**src/rtl/muldiv_seq.sv**
```systemverilog
// Sequential unsigned multiply/divide engine that drives the external 16-bit ALU one op per cycle.
// Optional macro MULDIV_ZERO_SKIP_EN: trivially-zero operands finish without iterating.
module muldiv_seq #(
    parameter int DATA_WIDTH = 16,
    parameter int OP_SIZE    = 4
) (
    input  logic                  clk,
    input  logic                  rst_n,
    input  logic                  start,
    input  logic                  op,
    input  logic [DATA_WIDTH-1:0] opa,
    input  logic [DATA_WIDTH-1:0] opb,
    output logic                  busy,
    output logic                  done,
    output logic [DATA_WIDTH-1:0] result_hi,
    output logic [DATA_WIDTH-1:0] result_lo,
    output logic                  div_by_zero,
    output logic [DATA_WIDTH-1:0] alu_rega,
    output logic [DATA_WIDTH-1:0] alu_regb,
    output logic [OP_SIZE-1:0]    alu_control,
    input  logic [DATA_WIDTH-1:0] alu_out,
    input  logic                  alu_cout
);

    localparam int CNT_W = (DATA_WIDTH > 1) ? $clog2(DATA_WIDTH) : 1;
    localparam logic [OP_SIZE-1:0] ALU_ADD  = OP_SIZE'(0);
    localparam logic [OP_SIZE-1:0] ALU_SUB  = OP_SIZE'(1);
    localparam logic [CNT_W-1:0]   CNT_LAST = CNT_W'(DATA_WIDTH - 1);

    typedef enum logic [1:0] {
        IDLE,
        RUN,
        DONE
    } state_t;

    state_t                state, state_nxt;
    logic [CNT_W-1:0]      cnt_q;
    logic                  op_q;
    logic [DATA_WIDTH-1:0] opd_q;
    logic [DATA_WIDTH-1:0] hi_q, lo_q;
    logic [DATA_WIDTH-1:0] hi_nxt, lo_nxt;
    logic [DATA_WIDTH-1:0] div_shift;
    logic                  accept;
    logic                  dbz_hit;
    logic                  skip_hit;
    logic                  last_iter;

    assign accept    = (state == IDLE) && start;
    assign dbz_hit   = op && (opb == '0);
    assign last_iter = (state == RUN) && (cnt_q == CNT_LAST);
    assign div_shift = {hi_q[DATA_WIDTH-2:0], lo_q[DATA_WIDTH-1]};

`ifdef MULDIV_ZERO_SKIP_EN
    assign skip_hit = (!op && ((opa == '0) || (opb == '0))) ||
                      (op && (opa == '0) && (opb != '0));
`else
    assign skip_hit = 1'b0;
`endif

    assign busy = (state != IDLE);
    assign done = (state == DONE);

    always_comb begin
        state_nxt   = state;
        alu_control = ALU_ADD;
        alu_rega    = '0;
        alu_regb    = '0;
        hi_nxt      = hi_q;
        lo_nxt      = lo_q;
        case (state)
            IDLE: begin
                if (start) begin
                    state_nxt = (dbz_hit || skip_hit) ? DONE : RUN;
                end
            end
            RUN: begin
                if (!op_q) begin
                    alu_rega = hi_q;
                    alu_regb = lo_q[0] ? opd_q : '0;
                    {hi_nxt, lo_nxt} = {alu_cout, alu_out, lo_q[DATA_WIDTH-1:1]};
                end else begin
                    alu_control = ALU_SUB;
                    alu_rega    = div_shift;
                    alu_regb    = opd_q;
                    // A set shifted-out msb means the partial remainder exceeds any divisor.
                    if (hi_q[DATA_WIDTH-1] || !alu_cout) begin
                        hi_nxt = alu_out;
                        lo_nxt = {lo_q[DATA_WIDTH-2:0], 1'b1};
                    end else begin
                        hi_nxt = div_shift;
                        lo_nxt = {lo_q[DATA_WIDTH-2:0], 1'b0};
                    end
                end
                if (cnt_q == CNT_LAST) begin
                    state_nxt = DONE;
                end
            end
            DONE: begin
                state_nxt = IDLE;
            end
            default: begin
                state_nxt = IDLE;
            end
        endcase
    end

    always_ff @(posedge clk or negedge rst_n) begin
        if (!rst_n) begin
            state       <= IDLE;
            cnt_q       <= '0;
            div_by_zero <= 1'b0;
            result_hi   <= '0;
            result_lo   <= '0;
        end else begin
            state <= state_nxt;
            if (accept) begin
                cnt_q       <= '0;
                div_by_zero <= dbz_hit;
                if (dbz_hit) begin
                    result_hi <= opa;
                    result_lo <= '1;
                end else if (skip_hit) begin
                    result_hi <= '0;
                    result_lo <= '0;
                end
            end else if (state == RUN) begin
                cnt_q <= cnt_q + 1'b1;
                if (last_iter) begin
                    result_hi <= hi_nxt;
                    result_lo <= lo_nxt;
                end
            end
        end
    end

    // Operand and working registers carry data only and need no reset.
    always_ff @(posedge clk) begin
        if (accept) begin
            op_q  <= op;
            opd_q <= op ? opb : opa;
            hi_q  <= '0;
            lo_q  <= op ? opa : opb;
        end else if (state == RUN) begin
            hi_q <= hi_nxt;
            lo_q <= lo_nxt;
        end
    end

endmodule

```
**config.mk**
```make
export PLATFORM = asap7
export DESIGN_NAME = muldiv_seq
export DESIGN_NICKNAME = d
export VERILOG_FILES = /design/src/rtl/muldiv_seq.sv
export SDC_FILE = /design/constraint.sdc
export NUM_CORES = 1
export LEC_CHECK = 0
export BUFFER_PORTS_ARGS = -buffer_cell BUFx2_ASAP7_75t_R
export CORE_ASPECT_RATIO = 1.4
export CORE_UTILIZATION = 55
export CORNER = TC
export CTS_CLUSTER_SIZE = 40
export DETAILED_ROUTE_END_ITERATION = 6
export MAX_ROUTING_LAYER = M5
export PLACE_DENSITY_LB_ADDON = 0.25
export SYNTH_ARGS = -nofsm -noshare
export SYNTH_HDL_FRONTEND = slang
export SYNTH_SLANG_ARGS = --single-unit
```
**constraint.sdc**
```tcl
# times in ps, capacitances in fF
create_clock -name clk -period 370 [get_ports clk]
set_input_delay 74 -clock clk [delete_from_list [all_inputs] [get_ports clk]]
set_output_delay 74 -clock clk [all_outputs]
set_load 2 [all_outputs]
```
; ---- Word-level counts from Yosys, hierarchy flattened
; Cells that the tools add are included.
[word_totals]
register_bits = 88
in_bits = 53
out_inout_bits = 71
word_cells = 57
[classes]
add_sub_neg = 1
n_eq_ne = 6
muxes = 29
n_reduce_logical = 12
[op_table]
columns = operator, count
row1 = 16-bit two-way mux, 20
row2 = 16-bit logical NOT, 1
row3 = 4-bit two-way mux, 2
row4 = 2-bit two-way mux, 3
row5 = 2-bit nonzero test, 3
row6 = "4-bit by 1-bit adder with 4-bit output, second input constant", 1
row7 = "4-bit equality test, second input constant", 1
row8 = "2-bit != test, second input constant", 2
row9 = 2-bit case mux with 2 select lines, 1
row10 = 1-bit logical AND, 3
row11 = 1-bit two-way mux, 3
row12 = 3-bit AND reduction, 1
row13 = "2-bit by 1-bit equality test with 1-bit output, second input constant", 1
row14 = "2-bit equality test, second input constant", 1
row15 = 2-bit logical NOT, 1
row16 = "2-bit by 1-bit != test with 1-bit output, second input constant", 1
row17 = 2-bit AND reduction, 1
row18 = 1-bit logical NOT, 1
row19 = 1-bit logical OR, 1

; ---- Longest topological paths before layout
; Gate-level depths: netlist of run 1.
[logic_depth]
word_depth = 7
ltp_mapped = 9
mapped_depth_nobuf = 6

; ---- Worst setup path after synthesis of run 1
; No wires, ideal clock.
[synth_timing]
kind = flip-flop to output port
startpoint = register state[0]
endpoint = output alu_regb[10]
arrival_ps = 262.0
required_time_ps = 296.0
path_slack_ps = 34.0
stages_incl_launch_ff = 7
path_buffers = 2
path_cell_list = DFFASRHQNx1 > INVx2 > NAND2x1 > AO21x1 > BUFx2 > BUFx2 > NOR2x1
[synth_between]
elab_chain_len = 2
[synth_lines]
columns = item, line
row1 = from (decl), 36  ; state_t state, state_nxt;
row2 = from (signal assigned), 115  ; state <= state_nxt;
row3 = 2-bit by 1-bit equality test with 1-bit output, 70  ; case (state)
row4 = 16-bit two-way mux, 70
row5 = to (decl), 19  ; output logic [DATA_WIDTH-1:0] alu_regb,
; No other way between the ends.

; ---- Worst setup path in the final report of run 1
[layout_timing]
startpoint = register state[0]
endpoint = output alu_rega[11]
[layout_between]
elab_chain_len = 2
[layout_lines]
columns = item, line
row1 = 2-bit by 1-bit equality test with 1-bit output, 70
row2 = 16-bit two-way mux, 70
row3 = to (decl), 18  ; output logic [DATA_WIDTH-1:0] alu_rega,
; No other way between the ends.

==> results.md, run 1 <==
- Core ar.: 138 um^2
- Hpwl dp: 1370 um
- Crit path to: alu_rega[11]
- Htree depth: 3
- CTS clk-pin slew, worst paths: 30 ps
- Minimum clock period: 361 ps
- Vias: 6049
- Worst r2r dst: result_hi[2]$_DFFE_PN0P_
- Routed wire length: 1810 um
- Leading area contributor after synthesis: DFFASRHQNx1
- Max VDD drop: 6630 uV
- R2r startpoint: cnt_q[1]$_DFFE_PN0P_
- DRT Pass-1 Iters: 6
- Status: finished clean
- M3 WL: 944 um
- Post-DR vias/cell: 7.20
- Leak pwr: 70.4 nW
- First-pass GRT wire length: 2770 um
- TritonCTS buffer count: 9
- FMAX: 2.77 GHz
- Yosys Warn Count: 1
- Req. time, crit path: 296 ps
- Chip width: 12.0 um
- CP max FO: 33
- Final Wtd Congestion: 0.617
- Worst EP arrival: 287 ps
- Synth top area share: 0.190
- Worst Clk Skew: 4.66 ps
- Hold Buf Count CTS: 0
- Fill count: 784
- Wl on M2: 596 um
- Share of cells above drive strength 1: 0.402
- Power per Cell Area: 20000 nW/um^2
- Most common cell after layout, fill and taps aside: BUFx2
- Total GRT Usage: 0.144
- CP endpoint kind: output port
- Crit share post-route: 0.975
- Hold WC Path Type: in -> async
- Final Slew Violations: 0
- # diodes: 0
- Num rows: 51
- Worst slew margin: 0.387
- Top post-synthesis cells by area: DFFASRHQNx1, DFFHQNx1, OA211x2
- Final hold violations: 0
- Layout area overhead: 17.6%
- Vias in the first global route: 5621
- Worst-case reg-to-reg path depth: 6
- Register area share after synthesis: 0.374
- CTS tree: done
- Worst slew pin tran: 196 ps
- Largest net degree at the start of global routing: 61
- Mean Syn Cell Area: 0.131 um^2
- Port bufs: 120
- Root Buffer: BUFx4
- Total grt overflow: 0
- Critical path class: reg -> out
- Dpl ws: 34.3 ps
- Crit start category: flop
- Footprint of the multi-input gates: 40.8 um^2
- Synth unique cells: 32
- Mapped Cells: 594
- Die ar.: 193 um^2
- Final setup fails: 0
- Die Height: 16.1 um
- TNS Setup: 0 ps
- DRC violations left: 0
- Critical path origin: state[0]$_DFFE_PN0P_
- Yosys reg bits: 88
- FF-to-FF setup slack: 44 ps
- Num ports: 124
- Post-DR wirelength/cell: 2.15 um
- Setup WS post-layout: 9.34 ps
- Most frequent cells in the layout: BUFx2, INVx1, OA211x2, NAND2x1, DFFHQNx1
- WL M4: 179 um
- Clock sinks: 88
- Max Cap Violations: 0
- Synthesized area: 77.6 um^2
- Reg area: 29.1 um^2
- Initial Util: 0.564
- Nets@finish: 786
- Skew-Pair Late Insertion Delay: 66 ps
- Antenna Nets Post-Route: 0
- CTS max path bufs: 2
- Initial DRC count: 217
-- critical path: stages (launching register included) --
cell and delay, ps:
DFFASRHQNx1 68, INVx2 15, BUFx3 20, AND2x4 31, OA211x2 51, BUFx2 23
-- flip-flops by register name, summed over array words and instances, names as in the netlist --
register     count
op_q             1
state            2
cnt_q            4
div_by_zero      1
hi_q            16
lo_q            16
result_lo       16
opd_q           16
result_hi       16
-- cells by family (layout without fill, tap and decap cells) --
| group | Yosys count | after routing | share of synthesized area |
|---|---|---|---|
| AOI/OAI and AO/OA | 221 | 221 | 0.348 |
| and+or+nand+nor | 154 | 154 | 0.176 |
| buffers and inverters | 129 | 233 | 0.100 |
| DFF | 88 | 88 | 0.374 |
| other | 2 | 42 | 0.00113 |
-- cells in the mapped netlist --
cell type	count
AND2x2	33
AND2x6	1
AND3x1	34
AND4x1	1
AO21x1	26
AO221x1	15
AO32x1	1
AOI211x1	15
AOI21x1	33
AOI22x1	16
BUFx12f	1
BUFx2	50
BUFx3	3
BUFx6f	2
DFFASRHQNx1	39
DFFHQNx1	49
INVx1	71
INVx2	1
INVx8	1
NAND2x1	51
NOR2x1	19
OA211x2	62
OA21x2	18
OA222x2	1
OA22x2	15
OAI21x1	19
OR2x2	3
OR3x1	6
OR4x1	5
OR5x1	1
TIEHIx1	1
TIELOx1	1
-- power breakdown --
group          leakage [nW]  internal, W  switching (W)
Clock                  2.84    0.0000992       0.000106
Sequential             18.4     0.000515       0.000104
Combinational          49.2     0.000489       0.000510
Total                  70.4      0.00110       0.000721
-- final cells by class --
type                    instances  share of cell area
clock inverters                 4             0.00399
inverters                      73              0.0364
multi-input cells             375               0.447
repair buffers                144               0.123
well taps                     102              0.0326
clock buffers                  12              0.0193
flip-flops and latches         88               0.318
tie cells                      42              0.0201
-- worst min path at each step --
stage | startpoint | to | slack [ps] | depth (start not counted)
finish | rst_n | result_hi[9]$_DFFE_PN0P_ | 30 | 1
global placement | opd_q[8]$_DFFE_PP_ | opd_q[8]$_DFFE_PP_ | 54 | 1
global route | rst_n | result_hi[9]$_DFFE_PN0P_ | 35 | 1
detailed placement | opd_q[6]$_DFFE_PP_ | opd_q[6]$_DFFE_PP_ | 55 | 1
CTS | rst_n | result_hi[9]$_DFFE_PN0P_ | 40 | 1
floorplan | rst_n | cnt_q[0]$_DFFE_PN0P_ | 53 | 0
-- metal layers --
layer  up-vias  global-route usage  part of all wire
M1        2309                   -                 -
M6           0                   -                 0
M3         419               0.239              0.52
M7           -                   -                 0
M2        3236               0.231              0.33
M5           0              0.0400             0.048
M4          85              0.0254             0.099
-- per-stage QoR --
stage                     hold WS [ps]  utilization  cells  area (um^2)  total power [W]
after floorplan                   52.8            -    634         79.4          0.00138
after global placement            54.5        0.644    820         88.6          0.00160
after detailed placement          54.9        0.644    820         88.6          0.00161
after CTS                         40.3        0.661    837         91.0          0.00182
after global routing              35.0        0.664    840         91.3          0.00189
final                             29.9        0.664    840         91.3          0.00182
-- what timing repair did --
| item | CTS | global route |
|---|---|---|
| setup buffers | 1 | 2 |
| pin swaps | 0 | 0 |
| cloned | 0 | 1 |
| setup endpoints to repair | 32 | 16 |
| resized for setup | 5 | 4 |
No activity file was read; power rests on OpenSTA's default activity.
==> run 2: changes to the inputs <==
- GPL_TIMING_DRIVEN: default -> 0
==> run 2 against run 1 <==
  * Largest power group unchanged
  * Via count increased by 5.3%
  * Sequential power about the same
  * Sequential cell count unchanged
  * Critical endpoint is now alu_rega[7]
  * Utilization increased by 2.1 points
  * Wire length increased by 8.0%
  * Register-to-register slack got worse by 4 ps
  * Clock skew increased by 0.66 ps
  * Sequential share of layout area decreased by 0.96 points
  * First-iteration DRC count unchanged
  * Highest routed layer unchanged
  * Combinational power increased by 4%
  * Critical path type unchanged
  * Clock-buffer cell count increased by 1
==> results.md, run 2 (synthesis gave the netlist of run 1 again) <==
- Status: finished clean
- Layout area overhead: 21.3%
- Clock sinks: 88 (unchanged)
- Most common cell after layout, fill and taps aside: BUFx2
- Final Wtd Congestion: 0.678 (+9.9%)
- Worst EP arrival: 290 ps (+3 ps)
- Die ar.: 193 um^2 (unchanged)
- Worst slew margin: 0.346 (-0.0411)
- CP endpoint kind: output port
- Fill count: 761 (-2.9%)
- Nets@finish: 825 (+5.0%)
- Root Buffer: BUFx4
- Largest net degree at the start of global routing: 40 (-34%)
- Post-DR vias/cell: 7.24 (+0.59%)
- Vias in the first global route: 6139 (+9.2%)
- Crit path max-delay cell type: DFFASRHQNx1
- Initial Util: 0.564 (unchanged)
- Vias: 6367 (+5.3%)
- Final Slew Violations: 0 (unchanged)
- Hold WC Path Type: in -> async
- Footprint of the multi-input gates: 40.8 um^2 (+0.11%)
- CTS tree: done
- Crit-path cells: INVx3 > BUFx3 > AND2x4 > BUFx4f > OA211x2 > BUFx2
- Max VDD drop: 5860 uV (-12%)
- Worst Clk Skew: 5.32 ps (+0.662 ps)
- Num rows: 51 (unchanged)
- Req. time, crit path: 296 ps (about the same)
- Crit share post-route: 0.984 (+0.00901)
- Tot Pwr: 0.00184 W (+0.73%)
- WL M4: 187 um (+4.5%)
- Final setup fails: 0 (unchanged)
- Core Util, Final: 0.684 (+0.0206)
- Antenna Nets Post-Route: 0 (unchanged)
- M3 WL: 1020 um (+7.5%)
- Skew-Pair Late Insertion Delay: 66 ps (about the same)
- Most frequent cells in the layout: BUFx2, INVx1, OA211x2, NAND2x1, DFFHQNx1
- Power per Cell Area: 19500 nW/um^2 (-2.3%)
- TritonCTS buffer count: 9 (unchanged)
- Total GRT Usage: 0.158 (+0.0147)
- Core ar.: 138 um^2 (unchanged)
- CTS max path bufs: 2 (unchanged)
- Minimum clock period: 364 ps (+3.33 ps)
- Routed wire length: 1950 um (+8.0%)
- Final hold violations: 0 (unchanged)
- # diodes: 0 (unchanged)
- Post-DR wirelength/cell: 2.22 um (+3.2%)
- Htree depth: 3 (unchanged)
- CP peak stage delay: 72 ps (+4 ps)
- CP max FO: 10 (-70%)
- Max Cap Violations: 0 (unchanged)
- Fin Hold WS: 29.0 ps (-0.890 ps)
- Dpl ws: -11.5 ps (-45.8 ps)
- Post-Layout Cell Count: 879 (+4.6%)
- Wl on M2: 638 um (+7.0%)
- Crit start category: flop
- Leak pwr: 74.5 nW (+5.8%)
- Hpwl dp: 1560 um (+14%)
- Chip width: 12.0 um (unchanged)
- Worst slew pin tran: 209 ps (+13.2 ps)
- FMAX: 2.75 GHz (-0.92%)
- DRC violations left: 0 (unchanged)
- Critical path class: reg -> out
- CTS clk-pin slew, worst paths: 29 ps (about the same)
- Total grt overflow: 0 (unchanged)
- Die Height: 16.1 um (unchanged)
- Num ports: 124 (unchanged)
- Port bufs: 119 (-0.83%)
- Share of cells above drive strength 1: 0.432 (+0.0300)
- Setup WS post-layout: 6.00 ps (-3.33 ps)
- DRT Pass-1 Iters: 4 (-2)
- Placed insts: 855 (+4.3%)
- Reg area: 29.1 um^2 (unchanged)
- Initial DRC count: 217 (unchanged)
- First-pass GRT wire length: 3060 um (+10%)
run 2: metal layers:
layer	vias up	share of wire	track usage
M7	-	0	-
M1	2387	-	-
M3	494	0.52	0.268
M5	0	0.056	0.0507
M2	3383	0.33	0.247
M4	103	0.096	0.0244
M6	0	0	-
run 2: path summary, 6_finish.rpt:
check | cells past startpoint | slack, ps | from | endpoint
hold / removal | 1 | 29 | rst_n | result_hi[9]$_DFFE_PN0P_
setup reg to reg | 9 | 40 | cnt_q[0]$_DFFE_PN0P_ | result_hi[7]$_DFFE_PN0P_
hold reg to reg | 1 | 54 | opd_q[6]$_DFFE_PP_ | opd_q[6]$_DFFE_PP_
setup / recovery | 6 | 6 | state[0]$_DFFE_PN0P_ | alu_rega[7]
min in group clk | 4 | 49 | opb[11] | opd_q[11]$_DFFE_PP_
max in group asynchronous | 1 | 286 | rst_n | result_lo[10]$_DFFE_PN0P_
run 2: final cells by class:
class / instances / area share
timing repair buffer: 128 / 0.101
tap: 102 / 0.0316
clock inverter: 3 / 0.00279
clock buffer: 13 / 0.0167
buffer: 55 / 0.0510
inverter: 73 / 0.0355
multi-input combinational: 375 / 0.434
sequential: 88 / 0.309
tie: 42 / 0.0195
run 2: repair_timing:
| action | in CTS | in global routing |
|---|---|---|
| pin swaps | 1 | 0 |
| hold buffers | 0 | 0 |
| setup buffers | 7 | 2 |
| setup endpoints to repair | 32 | 25 |
| resized for setup | 13 | 10 |
run 2: metrics by stage:
stage / cell area [um^2] / TNS, ps
2_1_floorplan: 79.4 / 0
3_3_place_gp: 91.0 / -82.9
3_5_place_dp: 91.0 / -105
4_1_cts: 93.8 / 0
5_1_grt: 94.1 / -0.957
6_report: 94.1 / 0
run 2: worst max-delay path, delay by kind of cell (launching register included):
kind | cells | cell delay, ps
simple gates | 1 | 26
buf+inv | 4 | 85
flops | 1 | 72
compound gates | 1 | 37
run 2: where the power goes:
part	leakage [nW]	switching, W	internal [W]	total, W
Combinational	53.8	0.000527	0.000511	0.00104
Sequential	18.4	0.000103	0.000515	0.000618
Clock	2.30	0.0000980	0.0000821	0.000180
Total	74.5	0.000728	0.00111	0.00184
==> run 3: changes to the inputs <==
- CELL_PAD_IN_SITES_DETAIL_PLACEMENT: default -> 2
- CELL_PAD_IN_SITES_GLOBAL_PLACEMENT: default -> 2
- CORE_UTILIZATION: 55 -> 36
==> run 3 against run 2 <==
  * Power rose by 1.1%
  * Wire length up 20%
  * Clock power shrank 7%
  * Critical path depth unchanged
  * Global-route usage down 2.4 points
  * Clock-buffer cell count up 3
  * Cell count is 3.8% higher
  * Design area rose by 1.4%
  * Critical endpoint is now alu_regb[11]
==> results.md, run 3 (synthesis gave the netlist of run 1 again) <==
- CTS clk-pin slew, worst paths: 27 ps (-2 ps)
- Final hold violations: 0 (unchanged)
- Req. time, crit path: 296 ps (about the same)
- DRT Pass-1 Iters: 4 (unchanged)
- Critical path class: reg -> out
- Share of cells above drive strength 1: 0.439 (+0.00634)
- Die ar.: 279 um^2 (+44%)
- Total GRT Usage: 0.135 (-0.0238)
- DRC violations left: 0 (unchanged)
- Core ar.: 214 um^2 (+55%)
- Skew-Pair Late Insertion Delay: 67 ps (about the same)
- TritonCTS buffer count: 9 (unchanged)
- Vias: 6337 (-0.47%)
- Hold Buf Count CTS: 0 (unchanged)
- Minimum clock period: 360 ps (-4.06 ps)
- Tot Pwr: 0.00186 W (+1.1%)
- Chip width: 14.4 um (+20%)
- Fill count: 1444 (+90%)
- Nets@finish: 832 (+0.85%)
- Worst slew margin: 0.417 (+0.0711)
- Htree depth: 3 (unchanged)
- Status: finished clean
- Hpwl dp: 1880 um (+21%)
- Worst slew pin tran: 187 ps (-22.7 ps)
- Initial DRC count: 146 (-33%)
- CP endpoint kind: output port
- Crit share post-route: 0.973 (-0.0110)
- Crit start category: flop
- Antenna Nets Post-Route: 0 (unchanged)
- Post-DR wirelength/cell: 2.56 um (+16%)
- Max VDD drop: 3270 uV (-44%)
- FMAX: 2.78 GHz (+1.1%)
- Root Buffer: BUFx4
- M3 WL: 1280 um (+26%)
- CP peak stage delay: 64 ps (-8 ps)
- Final Slew Violations: 0 (unchanged)
- Final Wtd Congestion: 0.609 (-10%)
- Power per Cell Area: 19500 nW/um^2 (-0.26%)
- Most common cell after layout, fill and taps aside: BUFx2
- Dpl ws: -19.0 ps (-7.54 ps)
- Hold WC Path Type: in -> async
- Most frequent cells in the layout: BUFx2, INVx1, OA211x2, NAND2x1, DFFHQNx1
- Worst-case reg-to-reg path depth: 11 (+2)
- Vias in the first global route: 6355 (+3.5%)
- Crit-path cells: BUFx3 > BUFx3 > AO21x2 > BUFx6f > NOR2x1 > BUFx2
- WL M4: 132 um (-29%)
- Worst EP arrival: 286 ps (-4 ps)
- Wl on M2: 851 um (+33%)
- FF-to-FF setup slack: 33 ps (-7 ps)
- Num ports: 124 (unchanged)
- Largest net degree at the start of global routing: 40 (unchanged)
- Post-DR vias/cell: 6.95 (-4.1%)
- Leak pwr: 75.4 nW (+1.2%)
- Die Height: 19.4 um (+21%)
- CP max FO: 8 (-2)
- Critical path's most frequent cell: BUFx3
- Max Cap Violations: 0 (unchanged)
- Total grt overflow: 0 (unchanged)
- Critical path origin: op_q$_DFFE_PP_
- Clock sinks: 88 (unchanged)
- Initial Util: 0.363 (-0.201)
- Worst r2r dst: result_hi[1]$_DFFE_PN0P_
- Crit path max-delay cell type: DFFHQNx1
- Layout area overhead: 22.9%
- CTS tree: done
- # diodes: 0 (unchanged)
- First-pass GRT wire length: 3550 um (+16%)
- Num rows: 64 (+25%)
- Setup WS post-layout: 10.1 ps (+4.06 ps)
- R2r startpoint: state[1]$_DFFE_PN0P_
- CTS max path bufs: 2 (unchanged)
- Routed wire length: 2340 um (+20%)
- Final setup fails: 0 (unchanged)
- Port bufs: 119 (unchanged)
- Worst Clk Skew: 4.48 ps (-0.847 ps)
- Max Used Layer: M5
==> run 3: cell count changes in the layout (fill, tap and decap cells not counted) <==
cell,delta
AO21x2,+1
INVx3,-1
AO21x1,-1
BUFx3,+9
BUFx10,-2
BUFx4f,+1
BUFx6f,+2
INVx5,-1
INVx4,-1
==> run 3: how the worst max path moves through the flow <==
| stage | endpoint | slack (ps) | depth (start not counted) |
|---|---|---|---|
| 3_3_place_gp | alu_regb[5] | -16 | 7 |
| 6_report | alu_regb[11] | 10 | 6 |
| 3_5_place_dp | alu_regb[13] | -19 | 7 |
| 4_1_cts | alu_rega[12] | 4 | 6 |
| 2_1_floorplan | alu_regb[10] | 34 | 6 |
| 5_1_grt | alu_regb[6] | -1 | 6 |
==> run 3: per-stage QoR <==
| stage | setup TNS, ps | hold WS (ps) | instances | instance area, um^2 | util |
|---|---|---|---|---|---|
| 5_1_grt | -4.04 | 34.0 | 912 | 95.4 | 0.447 |
| 3_5_place_dp | -174 | 55.6 | 881 | 91.8 | 0.430 |
| 4_1_cts | 0 | 34.8 | 907 | 94.7 | 0.443 |
| 6_report | 0 | 33.3 | 912 | 95.4 | 0.447 |
| 2_1_floorplan | 0 | 52.8 | 634 | 79.4 | - |
| 3_3_place_gp | -155 | 54.5 | 881 | 91.8 | 0.430 |
==> run 3: critical path: cells and delay by family (launching register included) <==
family / cells / cell delay, ps
simple gates: 1 / 10
buf+inv: 4 / 98
compound gates: 1 / 40
flops: 1 / 64
==> run 3: what timing repair did <==
| action | in CTS | in global routing |
|---|---|---|
| setup buffers | 11 | 4 |
| hold endpoints to repair | 0 | 0 |
| resized for setup | 18 | 12 |
| cloned | 0 | 1 |
| pin swaps | 1 | 0 |
| setup endpoints to repair | 32 | 22 |
==> run 3: area by class of cell <==
| class | count | area, um^2 | area share |
|---|---|---|---|
| clock buffer | 16 | 1.62 | 0.0170 |
| buffer | 55 | 4.83 | 0.0506 |
| multi-input combinational | 375 | 40.8 | 0.428 |
| tie | 42 | 1.84 | 0.0192 |
| timing repair buffer | 135 | 10.2 | 0.107 |
| tap | 128 | 3.73 | 0.0391 |
| inverter | 73 | 3.34 | 0.0350 |
| sequential | 88 | 29.1 | 0.305 |
==> run 3: per-layer routing <==
layer,up-vias,global-route usage
M7,-,-
M6,0,-
M5,0,0.0331
M4,79,0.0184
M3,317,0.238
M2,3540,0.208
M1,2401,-
==> run 3: where the power goes <==
| part | total (W) | switching, W | internal [W] |
|---|---|---|---|
| combinational | 0.00107 | 0.000544 | 0.000526 |
| sequential | 0.000620 | 0.000104 | 0.000515 |
| clock | 0.000167 | 0.0000941 | 0.0000732 |
